--- src/rtl/sp_fifo_pkg.sv ---
// Shared types and defaults for the single-port FIFO: the conflict-policy enum,
// the res source selector and a helper that resolves which side wins a conflict.
package sp_fifo_pkg;

  typedef enum logic [1:0] {
    PRIO_WR  = 2'd0,
    PRIO_RD  = 2'd1,
    PRIO_ALT = 2'd2
  } prio_e;

  typedef enum logic [1:0] {
    RES_ZERO = 2'd0,
    RES_RAM  = 2'd1,
    RES_BYP  = 2'd2
  } res_src_e;

  localparam int SP_FIFO_W     = 32;
  localparam int SP_FIFO_DEPTH = 8;

  // alt_toggle=0 favours the write, so the first alternate conflict goes to the writer
  function automatic logic favour_write(input prio_e mode, input logic alt_toggle);
    case (mode)
      PRIO_WR: return 1'b1;
      PRIO_RD: return 1'b0;
      default: return ~alt_toggle;
    endcase
  endfunction

endpackage

--- src/rtl/sp_ram.sv ---
// Single-port RAM, one access per cycle, registered read (1-cycle latency).
// dout only changes on a read access, so it holds the last word read.
module sp_ram
  import sp_fifo_pkg::*;
#(
  parameter int W     = SP_FIFO_W,
  parameter int DEPTH = SP_FIFO_DEPTH,
  localparam int AW   = $clog2(DEPTH)
) (
  input  logic          clk,
  input  logic          en,
  input  logic          we,
  input  logic [AW-1:0] addr,
  input  logic [W-1:0]  din,
  output logic [W-1:0]  dout
);

  logic [W-1:0] mem [DEPTH];
  logic [W-1:0] dout_reg;

  always_ff @(posedge clk) begin
    if (en) begin
      if (we) mem[addr] <= din;
      else    dout_reg  <= mem[addr];
    end
  end

  assign dout = dout_reg;

endmodule

--- src/rtl/sp_fifo_param.sv ---
// FIFO built on one single-port RAM; write and read contend for the port per PRIO.
// Optional macro SP_FIFO_BYPASS_EN: on an empty FIFO, we&re passes din straight to res.
module sp_fifo_param
  import sp_fifo_pkg::*;
#(
  parameter int W     = SP_FIFO_W,
  parameter int DEPTH = SP_FIFO_DEPTH,
  parameter int PRIO  = 0,
  parameter int AF_TH = DEPTH - 1,
  parameter int AE_TH = 1,
  localparam int CW   = $clog2(DEPTH + 1)
) (
  input  logic          clk,
  input  logic          rst,
  input  logic [W+1:0]  inst,
  output logic [W-1:0]  res,
  output logic          read_valid,
  output logic          wr_ack,
  output logic          rd_ack,
  output logic          full,
  output logic          empty,
  output logic          almost_full,
  output logic          almost_empty,
  output logic [CW-1:0] count,
  output logic          conflict
);

  localparam int AW = $clog2(DEPTH);
  localparam prio_e PRIO_MODE = prio_e'(PRIO[1:0]);
  localparam logic [CW-1:0] DEPTH_C = CW'(DEPTH);

`ifdef SP_FIFO_BYPASS_EN
  localparam logic BYPASS = 1'b1;
`else
  localparam logic BYPASS = 1'b0;
`endif

  logic          we;
  logic          re;
  logic [W-1:0]  din;
  logic          wr_req;
  logic          rd_req;
  logic          fav_wr;
  logic          bypass;
  logic          wr_grant;
  logic          rd_grant;
  logic          wr_store;
  logic [W-1:0]  ram_dout;

  logic [AW-1:0] wptr_reg;
  logic [AW-1:0] rptr_reg;
  logic [CW-1:0] count_reg;
  logic          alt_reg;
  logic          read_valid_reg;
  res_src_e      res_src_reg;
  logic [W-1:0]  byp_data_reg;

  assign we  = inst[W+1];
  assign re  = inst[W];
  assign din = inst[W-1:0];

  // Requests are gated by rst so acks and conflict drop asynchronously in reset
  assign wr_req   = rst & we & ~full;
  assign rd_req   = rst & re & ~empty;
  assign fav_wr   = favour_write(PRIO_MODE, alt_reg);
  assign bypass   = BYPASS & rst & empty & we & re;
  assign wr_grant = wr_req & (~rd_req | fav_wr);
  assign rd_grant = rd_req & (~wr_req | ~fav_wr);
  assign wr_store = wr_grant & ~bypass;

  assign wr_ack   = wr_grant;
  assign rd_ack   = rd_grant | bypass;
  assign conflict = wr_req & rd_req & ~bypass;

  sp_ram #(
    .W     (W),
    .DEPTH (DEPTH)
  ) u_ram (
    .clk  (clk),
    .en   (wr_store | rd_grant),
    .we   (wr_store),
    .addr (wr_store ? wptr_reg : rptr_reg),
    .din  (din),
    .dout (ram_dout)
  );

  always_ff @(posedge clk or negedge rst) begin
    if (!rst) begin
      wptr_reg       <= '0;
      rptr_reg       <= '0;
      count_reg      <= '0;
      alt_reg        <= 1'b0;
      read_valid_reg <= 1'b0;
      res_src_reg    <= RES_ZERO;
      byp_data_reg   <= '0;
    end else begin
      if (wr_store) wptr_reg <= wptr_reg + 1'b1;
      if (rd_grant) rptr_reg <= rptr_reg + 1'b1;
      if (wr_store)      count_reg <= count_reg + 1'b1;
      else if (rd_grant) count_reg <= count_reg - 1'b1;
      if (wr_req & rd_req) alt_reg <= ~alt_reg;
      read_valid_reg <= rd_grant | bypass;
      if (rd_grant) begin
        res_src_reg <= RES_RAM;
      end else if (bypass) begin
        res_src_reg  <= RES_BYP;
        byp_data_reg <= din;
      end
    end
  end

  // res follows whichever source produced the most recent read; RAM dout holds between reads
  always_comb begin
    res = '0;
    case (res_src_reg)
      RES_RAM: res = ram_dout;
      RES_BYP: res = byp_data_reg;
      default: res = '0;
    endcase
  end

  assign read_valid   = read_valid_reg;
  assign count        = count_reg;
  assign full         = (count_reg == DEPTH_C);
  assign empty        = (count_reg == '0);
  assign almost_full  = (int'(count_reg) >= AF_TH);
  assign almost_empty = (int'(count_reg) <= AE_TH);

endmodule

--- config.mk ---
export PLATFORM = ihp-sg13g2
export DESIGN_NAME = sp_fifo_param
export DESIGN_NICKNAME = d
export VERILOG_FILES = /design/src/rtl/sp_fifo_pkg.sv /design/src/rtl/sp_ram.sv /design/src/rtl/sp_fifo_param.sv
export SDC_FILE = /design/constraint.sdc
export NUM_CORES = 1
export LEC_CHECK = 0
export ABC_AREA = 1
export ABC_CLOCK_PERIOD_IN_PS = 1600
export BUFFER_PORTS_ARGS = -buffer_cell sg13g2_buf_2
export CORE_MARGIN = 20
export CORE_UTILIZATION = 56
export DETAILED_ROUTE_END_ITERATION = 16
export PLACE_DENSITY = 0.77
export REMOVE_ABC_BUFFERS = 1
export SLEW_MARGIN = 20
export SYNTH_ARGS = -nofsm -noshare
export SYNTH_HDL_FRONTEND = slang
export SYNTH_SLANG_ARGS = --single-unit
--- constraint.sdc ---
create_clock -name clk -period 1.6 [get_ports clk]
set_clock_uncertainty 0.1 [all_clocks]
set_input_delay 0 -clock clk [delete_from_list [all_inputs] [get_ports clk]]
set_output_delay 0 -clock clk [all_outputs]
set_load 0.1 [all_outputs]
==> results.toml, run 1 <==
[outcome]
status = "finished, violations left"
violations = "negative setup slack"

[sta]
final.period_utilization_pct = 101
fin_hold_ws_ns = 0.0597
maxSlewHeadroom_pct = 89.3
period_minus_slack_ns = 1.61
drv_fanout = 0
slew_viol_final = 0
setup_viol = 1
tightestPinTransition_ns = 0.268
hold_viol_final = 0
setup_tns_ns = -0.0138
max_clock_freq_ghz = 0.620
rsz0062_at_grt = "true"
final.setup.worst_slack_ns = -0.0138

[cts]
cts_inserted_buffers = 47
cts_tree = "done"
clkSlewWorstSetupHoldPaths_ns = 0.03
worstSkewPairLatency_ns = 0.31
root_buffer = "buf_8"
clockBufferDepth = 3
h-tree-depth = 3
clock-sinks = 300

[power_and_ir_drop]
p_int_w = 0.0231
p_leak_nw = 1080
p_seq_share_pct = 49.1
comb_power_share_pct = 32.0
clkPwrFrac_pct = 18.9
ir_worst_vdd_mv = 37.6
powerDensity_nw_per_um2 = 949
swShare_pct = 29.5
switchingPower_w = 0.00968

[worst_setup_path]
critical_path_class = "flop to flop"
rrSetupSlack_ns = -0.01
path_delay_family = "simple AND/OR/NAND/NOR gates"
r2r_end = "u_ram.dout[0]"
worst_ep_arrival_time_ns = 1.70
slowest_delay_ns = 0.18
crit_chain = "nor2_2 > nand3_1 > buf_4 > nand2_2 > nand2_2 > buf_4 > buf_8 > buf_8 > buf_1 > nand3_1 > nand2_1 > nand2_1 > nand3_1 > nor2b_1 > nor2b_1"
critPathMaxFanout = 8
cpMostUsedCell = "nand3_1"
cp-start-kind = "flop"
r2r_start = "count[0]"
cp_num_buf_inv = 5
reg2regPathDepth = 15
crit_slowest_cell = "dfrbpq_2"
endpoint_kind = "flop"
required_ns = 1.69

[placement]
port_buffers = 79
routabilityCongestion = 0.510
dpl.hpwl_um = 38700

[floorplanning]
io-pin-count = 80
coreArea_um2 = 47600
die_x_um = 261
taps = 0
die_area_um2 = 68300
die_y_um = 261
rows = 57
start_util_pct = 57.6

[synth]
syn_avg_cell_area_um2 = 15.7
synth_area_um2 = 27400
ys_types = 27
ys_seq_area_share_pct = 53.6
yosysTopAreaCellShare_pct = 53.6
netlist_instances = 1745
ys.flop_type = "dfrbpq_1"
yosys.area.top_type = "dfrbpq_1"
synth-seq-cells = 300
yosys-top-cells-area = "dfrbpq_1 54%, nand2_1 17%, o21ai_1 8.5%"
ys_warn_count = 1

[finish]
largest_reg_flops = 256
drive_gt1_share_pct = 17.0
num-nets-final = 2365
area_growth_pct = 26.0
antennaDiodeCount = 0
finish.utilization_pct = 72.6

[routing]
metal2_length_um = 28500
remaining_drc_errors = 0
ant_nets = 0
finalWirelength_um = 54300
drt-initial-drc-count = 709
via_per_inst = 5.52
wl_metal4_um = 2110
vias = 12862
wl_metal3_um = 23600
wire_per_inst_um = 23.3
drt_pass1_iterations = 5

[grt]
overflow = 0
track_usage_pct = 10.0
antenna_found_initial = 0
grt_pass1_wl_um = 83100
grt_max_degree = 9
first_global_vias = 12609

[hold_path]
min_path_type = "primary input to asynchronous set/reset pin"

[run]
drv_cap = 0
-- per-layer routing --
| metal | GRT usage (%) | share of wire (%) |
|---|---|---|
| Metal5 | 0 | 0.079 |
| Metal4 | 0.208 | 3.9 |
| Metal3 | 16.1 | 44 |
| Metal2 | 24.6 | 53 |
-- worst max-delay path by stage --
stage,startpoint,end,slack (ns),cells after the start
floorplan,count[0],u_ram.dout[30],-4.00,9
global placement,count[0],u_ram.dout[11],0.03,14
detailed placement,count[0],u_ram.dout[4],-0.09,14
CTS,count[2],u_ram.dout[10],-0.008,15
global route,count[0],u_ram.dout[0],-0.14,15
finish,count[0],u_ram.dout[0],-0.01,15
-- Yosys cell counts, types with 9 or more instances --
library cell / instances
a21oi_1: 30
buf_16: 9
buf_2: 36
buf_4: 55
buf_8: 23
dfrbpq_1: 300
inv_1: 74
nand2_1: 646
nand2_2: 11
nand2b_1: 34
nand3_1: 165
nor2b_1: 61
o21ai_1: 258
-- cell families after synthesis --
family | synth area share [%]
flops | 53.6
compound gates | 9.93
other cells | 0.0265
simple gates | 26.7
xor+xnor | 0.424
buf+inv | 9.29
-- repair_timing --
action | CTS | global route
setup buffers | 8 | 26
pin swaps | 1 | 20
hold buffers | 33 | 0
resized for setup | 10 | 218
endpoints found under the hold margin | 259 | 0
setup endpoints to repair | 23 | 213
-- power by group through the flow --
stage	combinational [W]	clock [W]	sequential, W
after detailed placement	0.00905	0	0.0161
after global placement	0.00876	0	0.0161
after CTS	0.00924	0.00622	0.0161
after floorplan	0.00626	0	0.0159
after global routing	0.0114	0.00648	0.0164
final	0.0105	0.00620	0.0161
-- layout by cell type (no fill, tap or decap), types with 6 or more instances in the layout --
cell,synthesis,routed
tiehi,1,288
nor2b_1,61,49
a21oi_1,30,20
nor2b_2,4,16
nand2_2,11,36
buf_8,23,60
buf_2,36,137
buf_4,55,68
nand2_1,646,621
inv_1,74,72
xnor2_1,6,6
buf_1,6,80
buf_16,9,48
nand2b_1,34,34
nand3_1,165,165
dfrbpq_1,300,295
o21ai_1,258,258
dlygate4sd3_1,0,33
a21oi_2,6,16
-- layout make-up --
cell class                 instances  area (um2)
clock buffer                      49        2030
clock inverter                     1        10.9
fill                            2118       13000
inverter                          77         432
multi-input combinational       1238       10400
sequential                       300       14700
tie                              288        2090
timing repair buffer             377        4920
-- stage by stage --
step | area (um2) | setup slack, ns | cells | power, W
after global placement | 30500 | 0.0309 | 2215 | 0.0248
after global routing | 34500 | -0.140 | 2330 | 0.0342
after CTS | 33200 | -0.00819 | 2306 | 0.0315
final | 34500 | -0.0138 | 2330 | 0.0328
after floorplan | 27400 | -4.00 | 1903 | 0.0221
after detailed placement | 30500 | -0.0856 | 2216 | 0.0252
Power figures use the tool's default switching activity.
==> run 2: changes to the inputs <==
ABC_AREA = not set   (was 1)
ABC_CLOCK_PERIOD_IN_PS = not set   (was 1600)
==> run 2 against run 1 <==
The flow now finishes without violations. Via count shrank 33%. Fmax grew 1.2%. Area after synthesis shrank 7.9%. Register-to-register slack gained 0.02 ns. Hold slack lost 0.026 ns. Combinational power shrank 11%. Critical path type unchanged. Highest routed layer unchanged.
==> results.toml, run 2 <==
[outcome]
status = "completed"

[finish]
drive_gt1_share_pct = 17.4
area_growth_pct = 26.8
antennaDiodeCount = 0
final_common_cell = "mux2_1"
mostFrequentLayoutCells = "384 x mux2_1, 299 x dfrbpq_1, 288 x tiehi"
design_area_um2 = 32000
largest_reg_flops = 256
num-nets-final = 1537

[cts]
clkSlewWorstSetupHoldPaths_ns = 0.03
cts_tree = "done"
clockBufferDepth = 3
cts_inserted_buffers = 47
h-tree-depth = 3
clock-sinks = 300
worstSkewPairLatency_ns = 0.31
root_buffer = "buf_8"

[placement]
place_area_um2 = 28600
dpl.hpwl_um = 31800
port_buffers = 79
routabilityCongestion = 0.514

[routing]
vias = 8645
wire_per_inst_um = 29.9
drt-initial-drc-count = 336
via_per_inst = 5.76
remaining_drc_errors = 0
drt_pass1_iterations = 4
ant_nets = 0
finalWirelength_um = 44900

[sta]
rsz0062_at_grt = "true"
setup_viol = 0
maxSlewHeadroom_pct = 90.9
period_minus_slack_ns = 1.60
fin_hold_ws_ns = 0.0339
tightestPinTransition_ns = 0.227
drv_fanout = 0
slew_viol_final = 0
final.period_utilization_pct = 99.7
max_clock_freq_ghz = 0.627
hold_viol_final = 0

[floorplanning]
taps = 0
die_x_um = 252
io-pin-count = 80
die_area_um2 = 63700
rows = 55
coreArea_um2 = 44000
start_util_pct = 57.4
die_y_um = 252

[worst_setup_path]
endpoint_kind = "flop"
rrSetupSlack_ns = 0.005
cp-start-kind = "flop"
required_ns = 1.68
critical_path_class = "flop to flop"
critPathMaxFanout = 8
worst_ep_arrival_time_ns = 1.68

[synth]
yosysTopAreaCellShare_pct = 58.2
synthTopCellsByCount = "384 x mux2_1, 300 x dfrbpq_1, 66 x a22oi_1"
ys.flop_type = "dfrbpq_1"
ys_seq_area_share_pct = 58.2
netlist_instances = 1010
yosys.area.top_type = "dfrbpq_1"
ys_types = 29
synth.most_common_cell = "mux2_1"
synth_area_um2 = 25200
syn_avg_cell_area_um2 = 25.0
ys_warn_count = 1
yosys-top-cells-area = "dfrbpq_1 58%, mux2_1 28%, a22oi_1 2.8%"
synth-seq-cells = 300

[grt]
grt_pass1_wl_um = 67900
first_global_vias = 9447
antenna_found_initial = 0
overflow = 0
track_usage_pct = 9.03
grt_max_degree = 9

[run]
drv_cap = 0

[power_and_ir_drop]
p_leak_nw = 1040
ir_worst_vdd_mv = 17.9
powerDensity_nw_per_um2 = 990
total_power_w = 0.0317

[hold_path]
min_path_type = "primary input to flop"
==> run 2: path summary, 6_finish.rpt <==
| kind | startpoint | to | cells after the start |
|---|---|---|---|
| hold / removal | inst[33] | count[0] | 6 |
| min in group asynchronous | rst | count[2] | 3 |
| setup reg to reg | count[2] | u_ram.dout[21] | 10 |
| setup / recovery | count[2] | u_ram.dout[21] | 10 |
| max in group asynchronous | rst | rptr_reg[2] | 3 |
| hold reg to reg | u_ram.dout[2] | u_ram.dout[2] | 1 |
==> run 2: repair_timing <==
action / CTS / global route
endpoints found under the hold margin: 264 / 0
setup buffers: 6 / 10
endpoints found under the setup margin: 96 / 140
hold buffers: 34 / 0
resized for setup: 6 / 81
pin swaps: 4 / 48
==> run 2: final cells by class <==
type	count	area (um2)
Inverter	2	25.4
Sequential cell	300	14700
Tie cell	288	2090
Fill cell	1731	12000
Timing Repair Buffer	263	3850
Clock buffer	49	2030
Multi-Input combinational cell	599	9300
Clock inverter	1	10.9
==> run 2: routing by layer <==
layer | share of wire, % | routed length [um] | up-vias | global-route usage, %
Metal1 | - | - | 4559 | -
Metal2 | 54 | 24100 | 3985 | 21.7
Metal3 | 45 | 20300 | 99 | 15.1
Metal4 | 0.92 | 412 | 2 | 0
Metal5 | 0.027 | 12 | - | 0
==> run 2: logic make-up after synthesis <==
logic type             after synthesis  synth area share, %
multiplexers                       384                 27.6
flip-flops                         300                 58.2
AO/OA/AOI/OAI                      136                 5.86
buffers and inverters              110                 5.04
AND/OR/NAND/NOR                     69                 2.66
XOR/XNOR                            10                0.575
other                                1               0.0288
==> run 2: power breakdown <==
part | internal [W] | total [W] | switching (W)
logic | 0.00517 | 0.00937 | 0.00420
registers | 0.0149 | 0.0161 | 0.00119
clock network | 0.00404 | 0.00619 | 0.00215
total | 0.0241 | 0.0317 | 0.00755
==> run 2: critical path, stage by stage (launching register included) <==
cell and delay (ns):
dfrbpq_2 0.18, nor3_2 0.11, a21o_1 0.15, a21o_1 0.13
buf_8 0.12, buf_16 0.10, buf_8 0.08, mux2_1 0.16
a22oi_1 0.12, a21oi_2 0.10, a21o_1 0.11
==> run 2: through the flow <==
stage | utilization, % | instances | worst slack (ns) | TNS [ns]
finish | 72.7 | 1502 | 0.00460 | 0
global route | 72.7 | 1502 | -0.0706 | -1.44
CTS | 71.1 | 1492 | -0.0376 | -0.405
detailed placement | 65.0 | 1402 | -0.0857 | -2.72
global placement | 65.0 | 1402 | -0.0693 | -1.51
floorplan | - | 1189 | -2.30 | -390.20
==> run 3: changes to the inputs <==
BUFFER_PORTS_ARGS = not set   (was -buffer_cell sg13g2_buf_2)
DONT_BUFFER_PORTS = 1   (was not set)
PLACE_DENSITY = 0.75   (was 0.77)
==> run 3 against run 2 <==
Power fell by 0.79%. Wire length shrank 3.3%. Global-route usage shrank 0.14 points. Sequential cell count stayed put. Sequential power about the same. Utilization shrank 1.2 points. Combinational power decreased by 3.1%. Non-clock buffer count is 39 lower. Fmax rose by 1.2%. Critical path depth unchanged. Count of clock-buffer cells in the layout unchanged. First-iteration DRC count decreased by 8.3%. Largest cell class unchanged.
==> results.toml, run 3 (synthesized netlist as in run 2, its figures left out) <==
[outcome]
status = "completed"

[cts]
clkSlewWorstSetupHoldPaths_ns = 0.02
worstSkewPairLatency_ns = 0.31
clock-sinks = 300
clockBufferDepth = 3
cts_inserted_buffers = 47
cts_tree = "done"
h-tree-depth = 3
root_buffer = "buf_8"

[worst_setup_path]
crit_chain = "nor3_2 > a21o_2 > a21o_1 > buf_8 > buf_16 > buf_8 > mux2_1 > a22oi_1 > a21oi_1 > a21o_1"
crit_slowest_cell = "dfrbpq_2"
startpoint = "count[2]"
r2r_start = "count[2]"
cp-start-kind = "flop"
worst_ep_arrival_time_ns = 1.67
rrSetupSlack_ns = 0.02
path_delay_family = "compound AO/OA/AOI/OAI gates"
cp_num_buf_inv = 3
critPathMaxFanout = 8
critical_path_class = "flop to flop"
slowest_delay_ns = 0.18
required_ns = 1.69
endpoint_kind = "flop"

[placement]
port_buffers = 0
dpl.hpwl_um = 31500
routabilityCongestion = 0.516
place_area_um2 = 28300

[sta]
drv_fanout = 0
hold_viol_final = 0
slew_viol_final = 0
tightestPinTransition_ns = 0.509
final.period_utilization_pct = 98.5
rsz0062_at_grt = "true"
maxSlewHeadroom_pct = 79.7
setup_viol = 0
max_clock_freq_ghz = 0.634
period_minus_slack_ns = 1.58

[finish]
antennaDiodeCount = 0
drive_gt1_share_pct = 13.7
mostFrequentLayoutCells = "384 x mux2_1, 299 x dfrbpq_1, 288 x tiehi"
design_area_um2 = 31500
num-nets-final = 1498
largest_reg_flops = 256
area_growth_pct = 24.7
final_common_cell = "mux2_1"

[routing]
wire_per_inst_um = 29.7
drt-initial-drc-count = 308
drt_pass1_iterations = 4
remaining_drc_errors = 0
ant_nets = 0
via_per_inst = 5.76
vias = 8427
finalWirelength_um = 43400

[floorplanning]
rows = 55
coreArea_um2 = 44000
die_y_um = 252
taps = 0
die_x_um = 252
start_util_pct = 57.4
die_area_um2 = 63700
io-pin-count = 80

[grt]
antenna_found_initial = 0
first_global_vias = 9183
grt_max_degree = 14
overflow = 0
track_usage_pct = 8.89
grt_pass1_wl_um = 66900

[power_and_ir_drop]
total_power_w = 0.0314
p_leak_nw = 1050
powerDensity_nw_per_um2 = 999
ir_worst_vdd_mv = 16.5

[hold_path]
hold_start = "rst"
min_path_type = "primary input to flop"

[run]
drv_cap = 0
[run 3: final cells by class]
cell class	count	area, um2
Clock buffer	49	2030
Fill cell	1792	12500
Sequential cell	300	14700
Inverter	2	18.1
Tie cell	288	2090
Multi-Input combinational cell	599	9300
Clock inverter	1	10.9
Timing Repair Buffer	224	3330
[run 3: power by group]
group | total [W] | switching [W] | internal [W]
registers | 0.0162 | 0.00125 | 0.0149
logic | 0.00908 | 0.00408 | 0.00500
clock network | 0.00617 | 0.00213 | 0.00404
total | 0.0314 | 0.00746 | 0.0240
[run 3: worst paths after layout]
| path | cells after the start | to |
|---|---|---|
| setup / recovery | 10 | u_ram.dout[1] |
| hold / removal | 5 | read_valid |
| setup reg to reg | 10 | u_ram.dout[1] |
| hold reg to reg | 1 | u_ram.dout[28] |
| max in group asynchronous | 2 | wptr_reg[2] |
| min in group asynchronous | 2 | count[2] |
[run 3: timing repair]
item | 4_1_cts | 5_1_grt
hold buffers | 38 | 0
endpoints found under the hold margin | 273 | 0
cloned | 0 | 0
setup buffers | 0 | 17
pin swaps | 12 | 38
resized for setup | 6 | 26
setup endpoints to repair | 43 | 119
[run 3: worst reg2reg max path: cells and delay by family, from the launching register on]
kind | cells | stage delay [ns]
flops | 1 | 0.18
simple gates | 1 | 0.11
compound gates | 5 | 0.63
buf+inv | 3 | 0.29
mux | 1 | 0.16
[run 3: metal layers]
| metal | wire length (um) | global-route usage, % | part of all wire [%] |
|---|---|---|---|
| Metal2 | 23100 | 21.4 | 53 |
| Metal3 | 20000 | 14.8 | 46 |
| Metal4 | 313 | 0 | 0.72 |
| Metal5 | 21 | 0 | 0.048 |
[run 3: metrics by stage]
| stage | TNS [ns] | cells | setup WS [ns] | utilization, % | hold WS, ns |
|---|---|---|---|---|---|
| 4_1_cts | -0.107 | 1444 | -0.0203 | 70.6 | 0.112 |
| 5_1_grt | -1.00 | 1463 | -0.0641 | 71.5 | 0.0337 |
| 6_report | 0 | 1463 | 0.0236 | 71.5 | 0.0288 |
| 2_1_floorplan | -390.20 | 1189 | -2.30 | - | -0.00299 |
| 3_3_place_gp | -0.0176 | 1356 | -0.00817 | 64.4 | 0.00767 |
| 3_5_place_dp | -0.132 | 1356 | -0.0209 | 64.4 | 0.00724 |
